`src/rtl/ripple_borrow_subtractor_28b.sv`:
```
// ripple_borrow_subtractor_28b: multi-cycle subtractor resolving SLICE bits per cycle
// with a ripple-borrow chain; result and borrow-out publish together on completion.
module ripple_borrow_subtractor_28b #(
    parameter int WIDTH = 28,
    parameter int SLICE = 7
) (
    input  logic             clk,
    input  logic             rstn,
    input  logic             start,
    input  logic [WIDTH-1:0] a,
    input  logic [WIDTH-1:0] b,
    input  logic             b_in,
    output logic [WIDTH-1:0] diff,
    output logic             b_out,
    output logic             busy,
    output logic             done
);
    localparam int NSL = WIDTH / SLICE;
    localparam int CW = (NSL > 1) ? $clog2(NSL) : 1;
    localparam logic [CW-1:0] LAST = CW'(NSL - 1);

    typedef enum logic [1:0] {IDLE, CALC, DONE} state_t;

    state_t state_q, state_d;
    logic [WIDTH-1:0] a_q, a_d, b_q, b_d, shadow_q, shadow_d, diff_q, diff_d;
    logic [CW-1:0] cnt_q, cnt_d;
    logic brw_q, brw_d, b_out_q, b_out_d;
    logic [SLICE-1:0] x, y, s;
    logic bi;
    int base;

    always_ff @(posedge clk or negedge rstn) begin
        if (!rstn) begin
            state_q  <= IDLE;
            a_q      <= '0;
            b_q      <= '0;
            shadow_q <= '0;
            diff_q   <= '0;
            cnt_q    <= '0;
            brw_q    <= 1'b0;
            b_out_q  <= 1'b0;
        end else begin
            state_q  <= state_d;
            a_q      <= a_d;
            b_q      <= b_d;
            shadow_q <= shadow_d;
            diff_q   <= diff_d;
            cnt_q    <= cnt_d;
            brw_q    <= brw_d;
            b_out_q  <= b_out_d;
        end
    end

    always_comb begin
        case (state_q)
            IDLE:    state_d = start ? CALC : IDLE;
            CALC:    state_d = (cnt_q == LAST) ? DONE : CALC;
            default: state_d = IDLE;
        endcase
    end

    // Bit-serial borrow chain over the slice selected by cnt, seeded by the stored borrow.
    always_comb begin
        base = int'(cnt_q) * SLICE;
        x = a_q[base +: SLICE];
        y = b_q[base +: SLICE];
        s = '0;
        bi = brw_q;
        for (int i = 0; i < SLICE; i++) begin
            s[i] = x[i] ^ y[i] ^ bi;
            bi = (~x[i] & y[i]) | (~(x[i] ^ y[i]) & bi);
        end
    end

    always_comb begin
        a_d      = a_q;
        b_d      = b_q;
        brw_d    = brw_q;
        cnt_d    = cnt_q;
        shadow_d = shadow_q;
        diff_d   = diff_q;
        b_out_d  = b_out_q;
        if (state_q == IDLE && start) begin
            a_d   = a;
            b_d   = b;
            brw_d = b_in;
            cnt_d = '0;
        end else if (state_q == CALC) begin
            shadow_d[base +: SLICE] = s;
            brw_d = bi;
            cnt_d = cnt_q + CW'(1);
            if (cnt_q == LAST) begin
                diff_d  = shadow_d;
                b_out_d = bi;
            end
        end
    end

    always_comb begin
        busy  = state_q != IDLE;
        done  = state_q == DONE;
        diff  = diff_q;
        b_out = b_out_q;
    end
endmodule
```
`config.mk`:
```
export PLATFORM = asap7
export DESIGN_NAME = ripple_borrow_subtractor_28b
export DESIGN_NICKNAME = d
export VERILOG_FILES = /design/src/rtl/ripple_borrow_subtractor_28b.sv
export SDC_FILE = /design/constraint.sdc
export NUM_CORES = 1
export LEC_CHECK = 0
export BUFFER_PORTS_ARGS = -buffer_cell BUFx3_ASAP7_75t_R
export CORE_MARGIN = 2
export CORE_UTILIZATION = 40
export CORNER = TC
export CTS_BUF_LIST = BUFx4_ASAP7_75t_R
export DETAILED_ROUTE_END_ITERATION = 12
export PLACE_DENSITY = 0.63
export SLEW_MARGIN = 10
export SYNTH_ARGS = -nofsm -noshare
export SYNTH_HDL_FRONTEND = slang
export SYNTH_SLANG_ARGS = --single-unit
```
`constraint.sdc`:
```
# times in ps, capacitances in fF
create_clock -name clk -period 520 [get_ports clk]
set_input_delay 78 -clock clk [delete_from_list [all_inputs] [get_ports clk]]
set_output_delay 78 -clock clk [all_outputs]
set_load 0.5 [all_outputs]
```
`asap7_excerpts/config.mk`:
```
# Some lines of asap7/config.mk
# A value set with ?= is a default, which the design's own settings replace.
export DONT_USE_CELLS          = *x1p*_ASAP7* *xp*_ASAP7*
export DONT_USE_CELLS          += SDF* ICG*
export IO_PLACER_H             ?= M4
export IO_PLACER_V             ?= M5
export PLACE_DENSITY ?= 0.60
export MIN_ROUTING_LAYER       ?= M2
export MIN_CLK_ROUTING_LAYER   ?= M4
export MAX_ROUTING_LAYER       ?= M7
```
`asap7_excerpts/tech.lef`:
```
# Some lines of asap7/lef/asap7_tech_1x_201209.lef
LAYER M2
  TYPE ROUTING ;
  DIRECTION HORIZONTAL ;
  WIDTH 0.018 ;
  PITCH 0.045 0.036 ;
END M2
LAYER M3
  TYPE ROUTING ;
  DIRECTION VERTICAL ;
  PITCH 0.036 ;
  WIDTH 0.018 ;
END M3
LAYER M4
  TYPE ROUTING ;
  DIRECTION HORIZONTAL ;
  PITCH 0.048 ;
  WIDTH 0.024 ;
END M4
LAYER M5
  TYPE ROUTING ;
  DIRECTION VERTICAL ;
  PITCH 0.048 ;
  WIDTH 0.024 ;
END M5
LAYER M6
  TYPE ROUTING ;
  DIRECTION HORIZONTAL ;
  PITCH 0.064 ;
  WIDTH 0.032 ;
END M6
LAYER M7
  TYPE ROUTING ;
  DIRECTION VERTICAL ;
  PITCH 0.064 ;
  WIDTH 0.032 ;
  TYPE ROUTING ;
  DIRECTION VERTICAL ;
END M7
# Some lines of asap7/lef/asap7sc7p5t_28_R_1x_220121a.lef
SITE asap7sc7p5t
  CLASS CORE ;
  SIZE 0.054 BY 0.270 ;
END asap7sc7p5t
```
`asap7_excerpts/setRC.tcl`:
```
# Some lines of asap7/setRC.tcl
# kohm/um and fF/um, for estimates until the routed wires are extracted.
set_layer_rc -layer M2 -resistance 4.62311E-02 -capacitance 1.84542E-01
set_layer_rc -layer M3 -resistance 3.63251E-02 -capacitance 1.53955E-01
set_layer_rc -layer M4 -resistance 2.03083E-02 -capacitance 1.89434E-01
set_layer_rc -layer M5 -resistance 1.93005E-02 -capacitance 1.71593E-01
set_layer_rc -layer M6 -resistance 1.18619E-02 -capacitance 1.76146E-01
set_layer_rc -layer M7 -resistance 1.25311E-02 -capacitance 1.47030E-01
set_wire_rc -signal -resistance 3.23151E-02 -capacitance 1.73323E-01
set_wire_rc -clock -resistance 5.13971E-02 -capacitance 1.44549E-01
```
`asap7_excerpts/cells.lib`:
```
/* An excerpt, not the whole library; the values are those that the flow read. Cells: for some kinds
   of gate, the type with the most instances after synthesis (run 1). Some cells of the worst setup
   path after synthesis (run 1) are included. Some of that path's arcs have their delay table, in
   full. The other tables are samples, cut to their first index points. All files have the units and
   conditions of the first. Everything else is left out. */
/* asap7/lib/NLDM/asap7sc7p5t_AO_RVT_TT_nldm_211120.lib.gz */
library (asap7sc7p5t_AO_RVT_TT_nldm_211120) {
  delay_model : table_lookup;
  capacitive_load_unit (1,ff);
  leakage_power_unit : "1pW";
  time_unit : "1ps";
  voltage_unit : "1V";
  input_threshold_pct_fall : 50;
  input_threshold_pct_rise : 50;
  nom_temperature : 25;
  nom_voltage : 0.7;
  output_threshold_pct_fall : 50;
  output_threshold_pct_rise : 50;
  slew_lower_threshold_pct_fall : 10;
  slew_lower_threshold_pct_rise : 10;
  slew_upper_threshold_pct_fall : 90;
  slew_upper_threshold_pct_rise : 90;
  operating_conditions (PVT_0P7V_25C) {
    process : 1;
    temperature : 25;
    voltage : 0.7;
  }
  power_lut_template (power_template_7x7_x1) {
    variable_1 : input_transition_time;
    variable_2 : total_output_net_capacitance;
  }
  cell (AO21x1_ASAP7_75t_R) {
    area : 0.08748;
    leakage_power () {
      value : 121.333;
    }
    pin (Y) {
      direction : output;
      function : "(A1 * A2) + (B)";
      internal_power () {
        related_pin : "B";
        when : "(!A1 * !A2)";
        rise_power (power_template_7x7_x1) {
          index_1 ("5, 10, 20");
          index_2 ("0.72, 1.44");
          values ( \
            "0.101072, 0.105126", \
            "0.096912, 0.100737", \
            "0.092836, 0.0960597" \
          );
        }
      }
    }
    pin (A1) {
      direction : input;
      capacitance : 0.556025;
      rise_capacitance : 0.556025;
      fall_capacitance : 0.547479;
    }
    pin (A2) {
      direction : input;
      capacitance : 0.57002;
      rise_capacitance : 0.57002;
      fall_capacitance : 0.56961;
    }
    pin (B) {
      direction : input;
      capacitance : 0.570737;
      rise_capacitance : 0.56451;
      fall_capacitance : 0.570737;
    }
  }
}
/* asap7/lib/NLDM/asap7sc7p5t_INVBUF_RVT_TT_nldm_220122.lib.gz */
library (asap7sc7p5t_INVBUF_RVT_TT_nldm_211120) {
  lu_table_template (delay_template_7x7_x1) {
    variable_1 : input_net_transition;
    variable_2 : total_output_net_capacitance;
  }
  cell (BUFx3_ASAP7_75t_R) {
    area : 0.08748;
    pin (Y) {
      direction : output;
      function : "A";
      timing () {
        related_pin : "A";
        timing_sense : positive_unate;
        timing_type : combinational;
        cell_fall (delay_template_7x7_x1) {
          index_1 ("5, 10, 20, 40, 80, 160, 320");
          index_2 ("1.44, 2.88, 5.76, 11.52, 23.04, 46.08, 92.16");
          values ( \
            "16.6395, 18.8667, 22.6254, 29.2754, 41.9648, 67.0208, 116.975", \
            "18.3329, 20.5664, 24.3236, 30.9962, 43.6936, 68.7655, 118.733", \
            "22.0225, 24.2364, 27.9728, 34.4761, 47.1618, 72.2073, 122.171", \
            "28.2286, 30.5576, 34.4179, 41.1153, 53.6814, 78.6843, 128.637", \
            "36.802, 39.3076, 43.3931, 50.3196, 63.009, 88.0221, 137.98", \
            "48.5232, 51.374, 55.7983, 62.9923, 75.8811, 100.929, 150.946", \
            "64.3952, 67.6884, 72.6856, 80.5673, 93.6845, 118.575, 168.232" \
          );
        }
      }
    }
    pin (A) {
      direction : input;
      capacitance : 0.62959;
      rise_capacitance : 0.62959;
      fall_capacitance : 0.629566;
    }
  }
  cell (INVx1_ASAP7_75t_R) {
    area : 0.04374;
    leakage_power () {
      value : 51.1588;
    }
    pin (Y) {
      direction : output;
      function : "!A";
    }
    pin (A) {
      direction : input;
      capacitance : 0.619928;
      rise_capacitance : 0.619928;
      fall_capacitance : 0.619647;
    }
  }
}
/* asap7/lib/NLDM/asap7sc7p5t_SEQ_RVT_TT_nldm_220123.lib */
library (asap7sc7p5t_SEQ_RVT_TT_nldm_220123) {
  power_lut_template (passive_power_template_7x1) {
    variable_1 : input_transition_time;
  }
  cell (DFFASRHQNx1_ASAP7_75t_R) {
    area : 0.37908;
    leakage_power () {
      value : 288.555;
    }
    pin (QN) {
      direction : output;
      function : "IQN";
    }
    pin (CLK) {
      direction : input;
      capacitance : 0.462899;
      rise_capacitance : 0.462899;
      fall_capacitance : 0.461096;
      internal_power () {
        when : "(!D * !RESETN * !SETN * !QN)";
        rise_power (passive_power_template_7x1) {
          index_1 ("5, 10, 20");
          values ( \
            "0.267014, 0.264108, 0.259228" \
          );
        }
      }
    }
    pin (D) {
      direction : input;
      capacitance : 0.561679;
      rise_capacitance : 0.561679;
      fall_capacitance : 0.558755;
    }
    pin (RESETN) {
      direction : input;
      capacitance : 0.73979;
      rise_capacitance : 0.73979;
      fall_capacitance : 0.737324;
    }
    pin (SETN) {
      direction : input;
      capacitance : 1.07945;
      rise_capacitance : 1.07724;
      fall_capacitance : 1.07945;
    }
    ff (IQN,IQNN) {
      clear : "!SETN";
      clocked_on : "CLK";
      next_state : "!D";
      preset : "!RESETN";
    }
  }
}
/* asap7/lib/NLDM/asap7sc7p5t_SIMPLE_RVT_TT_nldm_211120.lib.gz */
library (asap7sc7p5t_SIMPLE_RVT_TT_nldm_211120) {
  lu_table_template (delay_template_7x7_x1) {
    variable_1 : input_net_transition;
    variable_2 : total_output_net_capacitance;
  }
  cell (NOR2x1_ASAP7_75t_R) {
    area : 0.08748;
    pin (Y) {
      direction : output;
      function : "(!A * !B)";
      timing () {
        related_pin : "A";
        timing_sense : negative_unate;
        timing_type : combinational;
        cell_fall (delay_template_7x7_x1) {
          index_1 ("5, 10, 20, 40, 80, 160, 320");
          index_2 ("0.72, 1.44, 2.88, 5.76, 11.52, 23.04, 46.08");
          values ( \
            "8.83461, 11.2902, 16.0554, 25.5098, 44.2262, 81.657, 156.35", \
            "10.4794, 12.9493, 17.715, 27.2421, 45.9406, 83.2895, 157.99", \
            "13.661, 16.4268, 21.2972, 30.6636, 49.3392, 86.7716, 161.498", \
            "18.1092, 21.9899, 28.065, 37.7846, 56.781, 93.8669, 168.34", \
            "24.4864, 29.4085, 37.7984, 50.833, 71.2877, 108.57, 182.611", \
            "33.0952, 39.8485, 51.2644, 69.1063, 96.1583, 137.733, 211.773", \
            "45.3213, 54.3711, 69.6452, 93.8672, 130.264, 186.34, 269.013" \
          );
        }
      }
    }
    pin (A) {
      direction : input;
      capacitance : 1.00136;
      rise_capacitance : 0.963743;
      fall_capacitance : 1.00136;
    }
    pin (B) {
      direction : input;
      capacitance : 1.01718;
      rise_capacitance : 1.01718;
      fall_capacitance : 1.01471;
    }
  }
}
```
* The excerpt's cells in the synthesized netlist (run 1)
Cells by type:
- DFFASRHQNx1 | count 111, total area 42.078 sq um
- AO21x1 | count 99, total area 8.661 sq um
- INVx1 | count 89, total area 3.893 sq um
- NOR2x1 | count 43, total area 3.762 sq um
- BUFx3 | count 4, total area 0.350 sq um
- types not in the excerpt (22) | count 208, total area 21.301 sq um
- total | count 554, total area 80.044 sq um

* Slew, load and delay along the worst setup path after synthesis (run 1)
Ideal clock, no wire load.
Launch: path type reg2reg, clock arrival at the launching flip-flop 0.0 ps
Arcs:
- DFFASRHQNx1 | pins CLK to QN, edge in and out rise to fall, slew at the input 0.0 ps, output load 1.77 fF, cell delay 58.5 ps
- BUFx3 | pins A to Y, edge in and out fall to fall, slew at the input 30.1 ps, output load 7.13 fF, cell delay 32.8 ps
- BUFx2 | pins A to Y, edge in and out fall to fall, slew at the input 20.8 ps, output load 9.54 fF, cell delay 38.7 ps
- NAND2x1 | pins A to Y, edge in and out fall to rise, slew at the input 36.1 ps, output load 0.39 fF, cell delay 18.5 ps
- OA211x2 | pins B to Y, edge in and out rise to rise, slew at the input 17.6 ps, output load 0.96 fF, cell delay 28.6 ps
- NOR2x1 | pins A to Y, edge in and out rise to fall, slew at the input 12.3 ps, output load 2.00 fF, cell delay 15.6 ps
- FAx1 | pins B to CON, edge in and out fall to rise, slew at the input 19.4 ps, output load 0.62 fF, cell delay 24.2 ps
- INVx1 | pins A to Y, edge in and out rise to fall, slew at the input 33.5 ps, output load 1.49 fF, cell delay 16.6 ps
- FAx1 | pins CI to CON, edge in and out fall to rise, slew at the input 18.1 ps, output load 0.62 fF, cell delay 21.7 ps
- INVx1 | pins A to Y, edge in and out rise to fall, slew at the input 34.0 ps, output load 1.49 fF, cell delay 16.7 ps
- FAx1 | pins CI to CON, edge in and out fall to rise, slew at the input 18.3 ps, output load 0.62 fF, cell delay 21.7 ps
- INVx1 | pins A to Y, edge in and out rise to fall, slew at the input 34.0 ps, output load 1.49 fF, cell delay 16.7 ps
- FAx1 | pins CI to CON, edge in and out fall to rise, slew at the input 18.3 ps, output load 0.62 fF, cell delay 21.7 ps
- INVx1 | pins A to Y, edge in and out rise to fall, slew at the input 34.0 ps, output load 1.49 fF, cell delay 16.7 ps
- FAx1 | pins CI to CON, edge in and out fall to rise, slew at the input 18.3 ps, output load 0.62 fF, cell delay 21.7 ps
- INVx1 | pins A to Y, edge in and out rise to fall, slew at the input 34.0 ps, output load 1.49 fF, cell delay 16.7 ps
- FAx1 | pins CI to CON, edge in and out fall to rise, slew at the input 18.3 ps, output load 0.62 fF, cell delay 21.7 ps
- INVx1 | pins A to Y, edge in and out rise to fall, slew at the input 34.0 ps, output load 1.49 fF, cell delay 16.7 ps
- FAx1 | pins CI to SN, edge in and out fall to rise, slew at the input 18.3 ps, output load 2.06 fF, cell delay 62.3 ps
- AND5x1 | pins E to Y, edge in and out rise to rise, slew at the input 69.3 ps, output load 0.56 fF, cell delay 47.5 ps
- AO21x1 | pins B to Y, edge in and out rise to rise, slew at the input 16.0 ps, output load 0.56 fF, cell delay 16.6 ps
End of the path: data arrival time 552.2 ps, data required time 500.5 ps, slack -51.7 ps

==> metrics.txt, run 1 <==
ys async rst share=100%; sequential area share after synthesis=between 50 and 60%; most common cell in the netlist=DFFASRHQNx1; vias in the first global route=5014; IO Pins=91; Worst Hold End=a_q[3]; largest net degree at the start of global routing=86; Crit. End Element=flip-flop; P_leak=between 60 and 70 nW; Die W=18.1 microns; cell taking the most area after synthesis=DFFASRHQNx1; worst setup margin=-24.8 ps; r2r worst-path depth=20; Power Dens Cells=around 15000 nW/um^2; critical path required time=roughly 570 ps; actual slew at the worst max-slew pin=235 ps; # H-tree levels=3; critical path arrival=between 500 and 600 ps; vias per inst=6.37; Initial Util=between 40% and 50%; post-synth top area share=between 50% and 60%; Yosys cell types=27; failing checks=negative setup slack; cell count of the worst hold path=2; Starting DRT DRC Count=~180; CTS max path bufs=2; worst vdd ir=4290 uV; Hold Path Class=in2reg; worst-skew pair later-pin latency=68 ps; mapped cell area=80.0 sq um; CP Launch Type=flip-flop; Final Max Tran Viols=0; Final Hold Viols=0; fmax=1840 MHz; # setup viols final=4; GRT Total Usage=between 6 and 7%; via count=5418; Tmin final=around 540 ps; nets@finish=between 800 and 900; Post-Synthesis Cells=554; Port Buf Inserts=90; first-pass iteration count of the detailed router=5; synth cell count leaders=111 x DFFASRHQNx1, 99 x AO21x1, 89 x INVx1; reg2reg start=cnt_q[1]; Synth Flop Type=DFFASRHQNx1; Area growth, synth to finish=19.7%; # diodes=0; syn_area_per_cell=~0.14 sq um; Fillers=1054; period utilization=105%; critical path class=reg2reg; status=finished with violations; Final TNS setup=-82.4 ps; R2R Setup Slk=-25 ps; clock sinks=~110; core area=~190 sq um; Relative slew margins=26.6%; Die Height=between 15 and 20 microns; Yosys Warn Count=1; worst hold start=a[3]; Yosys reg bits=about 110; hpwl dp=between 1000 and 1500 microns; hold_ws=22.8 ps; Max FO, Critical Path=4; Post-Route WL=between 1500 and 2000 microns; Final Skew=between 5 and 6 ps; dominant cells by area after synthesis=DFFASRHQNx1 53%, AO21x1 11%, INVx1 4.9%; placement row count=51; die area=329 sq um; DRC=0; unrepaired setup endpoints after global routing=true; total grt overflow=0; drt wl/cell=approximately 2 microns; share of post-route cells with drive strength above 1=28.0%; Routed Antenna Nets=0; TritonCTS buffer count=9; gpl congestion=0.572; Root Buffer=BUFx4; first-pass GRT wire length=2620 microns; CTS tree=built; Clk pin slew, worst setup/hold paths=roughly 32 ps; post-placement setup slack=-20.3 ps; max cap viols=0; Crit Reg-Reg Endpoint=shadow_q[6]
power by group:
part | switching (mW) | total (mW) | internal [mW] | leakage, nW
combinational | 0.421 | 0.836 | 0.415 | 39.6
sequential | 0.0617 | 0.491 | 0.430 | 19.1
clock | 0.0830 | 0.123 | 0.0399 | 1.71
final cells by class:
type | instances | area, sq um | area share, %
Sequential cell | 111 | 42.1 | 43.9
Multi-Input combinational cell | 309 | 30.4 | 31.7
Timing Repair Buffer | 111 | 9.94 | 10.4
Tie cell | 111 | 4.86 | 5.07
Inverter | 91 | 4.07 | 4.25
Tap cell | 102 | 2.97 | 3.11
Clock buffer | 10 | 1.02 | 1.07
Clock inverter | 6 | 0.467 | 0.487
cell families (layout without fill, tap and decap cells):
group	count (synthesis)	in the layout	share of synthesized area (%)
AO/OA/AOI/OAI	146	146	17.3
AND/OR/NAND/NOR	156	156	18.7
adder cells (fa/ha/maj)	7	7	1.79
flip-flops	111	111	52.6
other	1	111	0.0546
buffers and inverters	133	218	9.58
state kept, by name, summed over array words and instances (netlist names):
| signal | count |
|---|---|
| b_q | 28 |
| cnt_q | 2 |
| a_q | 28 |
| diff | 28 |
| shadow_q | 21 |
| b_out | 1 |
| state_q | 2 |
| brw_q | 1 |
metrics by stage:
stage	instance area, sq um	instances	total power, mW	utilization [%]
2_1_floorplan	85.4	664	1.15	-
6_report	95.8	851	1.45	49.4
3_3_place_gp	94.2	835	1.33	48.6
3_5_place_dp	94.2	835	1.34	48.6
5_1_grt	95.8	851	1.51	49.4
4_1_cts	95.8	851	1.46	49.4
critical path, stage by stage, from the launching register on:
cell         delay (ps)
DFFASRHQNx1          69
BUFx3                26
NAND2x1               9
OA211x2              36
AO21x1               26
FAx1                 23
INVx1                18
FAx1                 22
INVx1                17
FAx1                 23
INVx1                17
FAx1                 22
INVx1                17
FAx1                 22
INVx1                17
FAx1                 22
INVx1                17
FAx1                 39
BUFx3                26
AND5x1               41
AO21x1               17
worst max path at each step:
stage	startpoint	end	slack, ps
6_report	cnt_q[1]	shadow_q[6]	-25
5_1_grt	cnt_q[1]	shadow_q[6]	-49
4_1_cts	cnt_q[1]	shadow_q[6]	-26
3_5_place_dp	cnt_q[1]	shadow_q[6]	-20
3_3_place_gp	cnt_q[1]	shadow_q[6]	-11
2_1_floorplan	cnt_q[1]	shadow_q[13]	-30
routing by layer:
| metal | wire length [microns] | share of wire [%] | GRT usage, % |
|---|---|---|---|
| M6 | 0 | 0 | 0 |
| M7 | 0 | 0 | 0 |
| M4 | 172 | 10 | 2.23 |
| M5 | 65 | 3.9 | 2.21 |
| M3 | 810 | 48 | 12.2 |
| M2 | 632 | 38 | 14.0 |
cells in the final DEF, fill, tap and decap left out:
cell type | synthesis | routed
AND2x2 | 30 | 30
AND3x1 | 1 | 1
AND3x4 | 1 | 1
AND4x1 | 9 | 9
AND5x1 | 21 | 21
AO21x1 | 99 | 99
AO221x1 | 2 | 2
BUFx3 | 4 | 107
BUFx4 | 0 | 10
BUFx6f | 3 | 4
DFFASRHQNx1 | 111 | 111
FAx1 | 7 | 7
INVx1 | 89 | 88
INVx2 | 0 | 3
INVx3 | 1 | 3
INVx4 | 1 | 1
INVx5 | 0 | 2
NAND2x1 | 22 | 20
NAND2x2 | 0 | 2
NAND3x1 | 1 | 1
NOR2x1 | 43 | 43
OA211x2 | 21 | 21
OA21x2 | 23 | 23
OAI21x1 | 1 | 1
OR2x2 | 2 | 2
OR3x2 | 1 | 1
OR4x1 | 25 | 25
TIEHIx1 | 1 | 111
repair_timing:
item | CTS | global route
cloned | 0 | 0
gates resized for setup | 2 | 0
setup buffers | 0 | 0
pin swaps | 1 | 1
hold buffers | 0 | 0
endpoints found under the setup margin | 4 | 9
No activity file was read; power rests on OpenSTA's default activity.
==> run 2: changes to the inputs <==
--- a/config.mk
+++ b/config.mk
@@ -5,13 +5,14 @@
 export SDC_FILE = /design/constraint.sdc
 export NUM_CORES = 1
 export LEC_CHECK = 0
+export ABC_AREA = 1
 export BUFFER_PORTS_ARGS = -buffer_cell BUFx3_ASAP7_75t_R
 export CORE_MARGIN = 2
 export CORE_UTILIZATION = 40
 export CORNER = TC
 export CTS_BUF_LIST = BUFx4_ASAP7_75t_R
 export DETAILED_ROUTE_END_ITERATION = 12
-export PLACE_DENSITY = 0.63
+export PLACE_DENSITY = 0.61
 export SLEW_MARGIN = 10
 export SYNTH_ARGS = -nofsm -noshare
 export SYNTH_HDL_FRONTEND = slang
==> constraint.sdc (replaced) <==
# times in ps, capacitances in fF
create_clock -name clk -period 620 [get_ports clk]
set_input_delay 93 -clock clk [delete_from_list [all_inputs] [get_ports clk]]
set_output_delay 93 -clock clk [all_outputs]
set_load 0.5 [all_outputs]
==> metrics.txt, run 2 <==
status=finished clean; Hold-fix buffers, CTS=0; ys async rst share=100%; DRC=0; nets@finish=about 800; vias in the first global route=a little over 5000; most common cell in the netlist=DFFASRHQNx1; share of post-route cells with drive strength above 1=around 23%; mapped cell area=about 90 sq um; M4 wire length=roughly 170 microns; P_leak=65.3 nW; worst setup margin=approximately 34 ps; first-pass iteration count of the detailed router=4; Power Dens Cells=13700 nW/um^2; die area=about 350 sq um; CTS tree=built; critical path arrival=648 ps; Post-Synthesis Cells=~560; # diodes=0; drt wl/cell=2.03 microns; Crit. End Element=flip-flop; sequential area share after synthesis=between 40% and 50%; GRT Total Usage=roughly 6.3%; # setup viols final=0; Synth Flop Type=DFFASRHQNx1; Final TNS setup=0 ps; Final Max Tran Viols=0; Yosys Warn Count=1; worst vdd ir=~5300 uV; Die W=18.8 microns; FF/Latch Area=42.1 sq um; most frequent cells in the layout=111 x DFFASRHQNx1, 111 x TIEHIx1, 106 x BUFx3, 87 x OAI21x1, 79 x AOI21x1; Final Hold Viols=0; post-synth top area share=about half; Max FO, Critical Path=7; TritonCTS buffer count=9; Die Height=around 19 microns; vias per inst=6.29; DP Cell Count=around 850; Yosys cell types=26; largest family of logic cells by synthesized area=compound AO/OA/AOI/OAI gates; Area growth, synth to finish=18.1%; Clk pin slew, worst setup/hold paths=between 20 and 30 ps; max cap viols=0; placement row count=between 50 and 60; gpl congestion=around 0.59; via count=roughly 5500; Relative slew margins=a little over a quarter; xor/xnor share of the synthesized area=0%; Placement Cell Area=101 sq um; compound-gate portion of the synthesized area=roughly a quarter; Tmin final=586 ps; post-placement setup slack=roughly 10 ps; hold_ws=35.8 ps; wl on M2=around 700 microns; Routed Antenna Nets=0; critical path class=reg2reg; Hold Path Class=in2async; M3 WL=approximately 830 microns; footprint of the multi-input gates=approximately 38 sq um; total grt overflow=0; clock sinks=~110; first-pass GRT wire length=~2800 microns; total power=around 1.4 mW; Root Buffer=BUFx4; fmax=about 1700 MHz; actual slew at the worst max-slew pin=approximately 240 ps; syn_area_per_cell=roughly 0.16 sq um; Post-Route WL=roughly 1800 microns; Starting DRT DRC Count=120; Port Buf Inserts=90; Yosys reg bits=111; # H-tree levels=3; final core occ=48.2%; critical path required time=between 600 and 700 ps; synth cell count leaders=111 x DFFASRHQNx1, 87 x OAI21x1, 79 x AOI21x1; Final Non-Filler Cells=approximately 870; dominant cells by area after synthesis=DFFASRHQNx1 48%, OAI21x1 12%, AOI21x1 11%; Final Skew=approximately 5.2 ps; IO Pins=91; CTS max path bufs=2; simple-gate share of the synthesized area=15.3%; cell taking the most area after synthesis=DFFASRHQNx1; unrepaired setup endpoints after global routing=false; core area=between 200 and 250 sq um; largest net degree at the start of global routing=around 120; Fillers=roughly 1100; CP Launch Type=flip-flop; post-synthesis adder-cell area fraction=around 1.6%; Initial Util=~40%; hpwl dp=1370 microns; period utilization=between 90 and 100%; worst-skew pair later-pin latency=68 ps; design area=roughly 100 sq um
-- run 2: area by class of cell --
type	count	share of cell area, %
inverter	73	3.25
tap	108	3.05
timing repair buffer	111	9.97
clock inverter	2	0.113
tie	111	4.70
multi-input combinational	338	36.9
sequential	111	40.8
clock buffer	12	1.19
-- run 2: cells by family (layout without fill, tap and decap cells) --
logic type / Yosys count / in the layout
DFF: 111 / 111
buffers and inverters: 111 / 198
AOI/OAI and AO/OA: 194 / 194
adders and majority gates: 7 / 7
other: 1 / 111
and+or+nand+nor: 137 / 137
-- run 2: critical path: stages (launching register included) --
cell	delay [ps]
DFFASRHQNx1	96
INVx3	25
NOR2x1	41
AOI22x1	29
NAND2x1	16
FAx1	23
INVx1	18
FAx1	22
INVx1	17
FAx1	22
INVx1	17
FAx1	22
INVx1	17
FAx1	23
INVx1	17
FAx1	22
INVx1	17
FAx1	54
BUFx3	29
INVx1	10
AND3x1	31
NOR2x2	11
-- run 2: repair_timing --
action,CTS,global route
resized for setup,0,0
setup buffers,0,3
hold endpoints to repair,0,0
endpoints found under the setup margin,0,7
-- run 2: worst paths after layout --
path | start | end | slack, ps | cells past startpoint
hold reg to reg | b_q[7] | b_q[7] | 55 | 1
hold / removal | rstn | diff[26] | 36 | 1
min in group clk | a[9] | a_q[9] | 40 | 3
max in group asynchronous | rstn | cnt_q[1] | 464 | 2
setup reg to reg | cnt_q[0] | diff[27] | 34 | 21
setup / recovery | cnt_q[0] | diff[27] | 34 | 21
-- run 2: per-layer routing --
layer / vias up / GRT usage, % / share of wire [%]
M4: 49 / 2.56 / 9.4
M6: 0 / 0 / 0
M7: - / 0 / 0
M2: 3087 / 14.6 / 40
M3: 249 / 11.7 / 47
M5: 0 / 1.90 / 3.4
M1: 2066 / - / -
-- run 2: power by group --
part | internal [mW] | switching (mW) | total (mW) | leakage, nW
combinational | 0.328 | 0.534 | 0.863 | 43.8
sequential | 0.366 | 0.0808 | 0.447 | 19.9
clock | 0.0357 | 0.0638 | 0.0996 | 1.53
==> run 3: changes to the inputs <==
--- a/config.mk
+++ b/config.mk
@@ -7,12 +7,14 @@
 export LEC_CHECK = 0
 export ABC_AREA = 1
 export BUFFER_PORTS_ARGS = -buffer_cell BUFx3_ASAP7_75t_R
+export CELL_PAD_IN_SITES_DETAIL_PLACEMENT = 1
+export CELL_PAD_IN_SITES_GLOBAL_PLACEMENT = 2
 export CORE_MARGIN = 2
 export CORE_UTILIZATION = 40
 export CORNER = TC
 export CTS_BUF_LIST = BUFx4_ASAP7_75t_R
 export DETAILED_ROUTE_END_ITERATION = 12
-export PLACE_DENSITY = 0.61
+export PLACE_DENSITY = 0.81
 export SLEW_MARGIN = 10
 export SYNTH_ARGS = -nofsm -noshare
 export SYNTH_HDL_FRONTEND = slang
==> metrics.txt, run 3 (synthesis results as in run 2) <==
r2r worst-path depth=22; Routed Antenna Nets=0; status=finished clean; critical path class=reg2reg; Max FO, Critical Path=10; worst-skew pair later-pin latency=slightly below 70 ps; Clk pin slew, worst setup/hold paths=approximately 33 ps; Crit Reg-Reg Endpoint=diff[27]; gpl congestion=between 0.5 and 0.6; unrepaired setup endpoints after global routing=false; total grt overflow=0; Critical Path Source=cnt_q[0]; M4 wire length=~150 microns; DRC=0; clock sinks=between 100 and 150; Root Buffer=BUFx4; share of post-route cells with drive strength above 1=a little under a quarter; first-pass iteration count of the detailed router=2; # H-tree levels=3; Power Dens Cells=~14000 nW/um^2; Top delay family on crit path=buffers and inverters; IO Pins=approximately 90; drt wl/cell=between 2 and 2.5 microns; Relative slew margins=between 20% and 30%; CTS tree=built; DP Cell Count=between 800 and 900; fmax=between 1500 and 2000 MHz; slowest stage delay, CP=approximately 70 ps; hpwl dp=around 1400 microns; nets@finish=between 800 and 900; Die W=~19 microns; most frequent cells in the layout=111 x DFFASRHQNx1, 111 x TIEHIx1, 109 x BUFx3, 87 x OAI21x1, 79 x AOI21x1; placement row count=between 50 and 60; reg2reg start=cnt_q[0]; Fillers=1406; Final TNS setup=0 ps; GRT Total Usage=approximately 6.5%; Post-Route WL=1820 microns; critical path arrival=about 640 ps; die area=353 sq um; total stage count of the critical path=22; via count=between 5000 and 6000; CTS max path bufs=2; # setup viols final=0; Crit. End Element=flip-flop; M3 WL=888 microns; hold_ws=roughly 38 ps; Area growth, synth to finish=18.0%; worst vdd ir=between 4000 and 5000 uV; wl on M2=around 720 microns; Final Max Tran Viols=0; actual slew at the worst max-slew pin=approximately 240 ps; # diodes=0; R2R Setup Slk=~47 ps; Port Buf Inserts=90; critical path required time=around 680 ps; Final Non-Filler Cells=around 870; core area=between 200 and 250 sq um; Initial Util=between 40% and 50%; Die Height=between 15 and 20 microns; Tmin final=around 570 ps; vias per inst=about 6.4; TritonCTS buffer count=9; vias in the first global route=approximately 5400; Hold Path Class=in2reg; period utilization=92.4%; Final Hold Viols=0; CP Launch Type=flip-flop; Final Skew=5.29 ps; P_leak=~65 nW; cells along the critical path=BUFx6f -> NOR2x2 -> INVx3 -> OAI22x1 -> NOR2x1 -> FAx1 -> INVx1 -> FAx1 -> INVx1 -> FAx1 -> INVx1 -> FAx1 -> INVx1 -> FAx1 -> INVx1 -> FAx1 -> INVx1 -> FAx1 -> BUFx3 -> INVx1 -> AND3x1 -> NOR2x2; Starting DRT DRC Count=~160; critical path buffer and inverter count=10; first-pass GRT wire length=just under 3000 microns; Critical Path End=diff[27]; largest net degree at the start of global routing=between 100 and 150; slowest cell on the critical path=DFFASRHQNx1; max cap viols=0
[run 3: cell types whose count changed in the layout (fill, tap and decap cells not counted), sizes merged]
cell | previous run | this run
INV | 75 | 80
BUF | 123 | 121
[run 3: timing repair]
item / 4_1_cts / 5_1_grt
hold buffers: 0 / 0
resized for setup: 0 / 0
endpoints found under the setup margin: 1 / 7
setup buffers: 3 / 2
hold endpoints to repair: 0 / 0
[run 3: final cells by class]
class                           instances  area, sq um  area share (%)
Sequential cell                       111         42.1            40.8
Multi-Input combinational cell        338         38.1            37.0
Timing Repair Buffer                  112         10.0            9.73
Tie cell                              111         4.86            4.71
Inverter                               73         3.35            3.25
Tap cell                              108         3.15            3.05
Clock buffer                            9        0.919           0.891
Clock inverter                          7        0.583           0.566
[run 3: report_power, final]
part | total (mW) | leakage, nW | internal (mW) | switching, mW
Clock | 0.105 | 1.74 | 0.0319 | 0.0730
Combinational | 0.875 | 43.1 | 0.329 | 0.545
Sequential | 0.444 | 19.9 | 0.366 | 0.0781
Total | 1.42 | 64.8 | 0.727 | 0.696
[run 3: how the worst min path moves through the flow]
stage          depth (start not counted)  endpoint  slack (ps)  startpoint
2_1_floorplan                          1    b_q[0]          55      b_q[0]
3_3_place_gp                           1   b_q[14]          57     b_q[14]
3_5_place_dp                           1    b_q[0]          57      b_q[0]
4_1_cts                                3   a_q[12]          35       a[12]
5_1_grt                                3     brw_q          33        b_in
6_report                               3   a_q[20]          38       a[20]
[run 3: per-stage QoR]
step / area [sq um] / setup WS [ps] / utilization (%) / total power [mW]
after global placement: 101 / 20.6 / 47.2 / 1.32
final: 103 / 47.1 / 48.1 / 1.42
after CTS: 103 / 0.502 / 48.0 / 1.43
after floorplan: 92.2 / 4.56 / - / 1.12
after global routing: 103 / 12.8 / 48.1 / 1.49
after detailed placement: 101 / 4.17 / 47.2 / 1.33
[run 3: layer usage]
| layer | vias to the layer above | global-route usage [%] | share of wire, % |
|---|---|---|---|
| M1 | 2070 | - | - |
| M2 | 3142 | 14.5 | 39 |
| M3 | 258 | 12.8 | 49 |
| M4 | 50 | 2.52 | 8.4 |
| M5 | 0 | 1.93 | 3.2 |
| M6 | 0 | 0 | 0 |
| M7 | - | 0 | 0 |
[run 3: worst min-delay path, cell delays in order]
cell and delay [ps]:
BUFx3 14, NAND2x1 11, OAI21x1 8
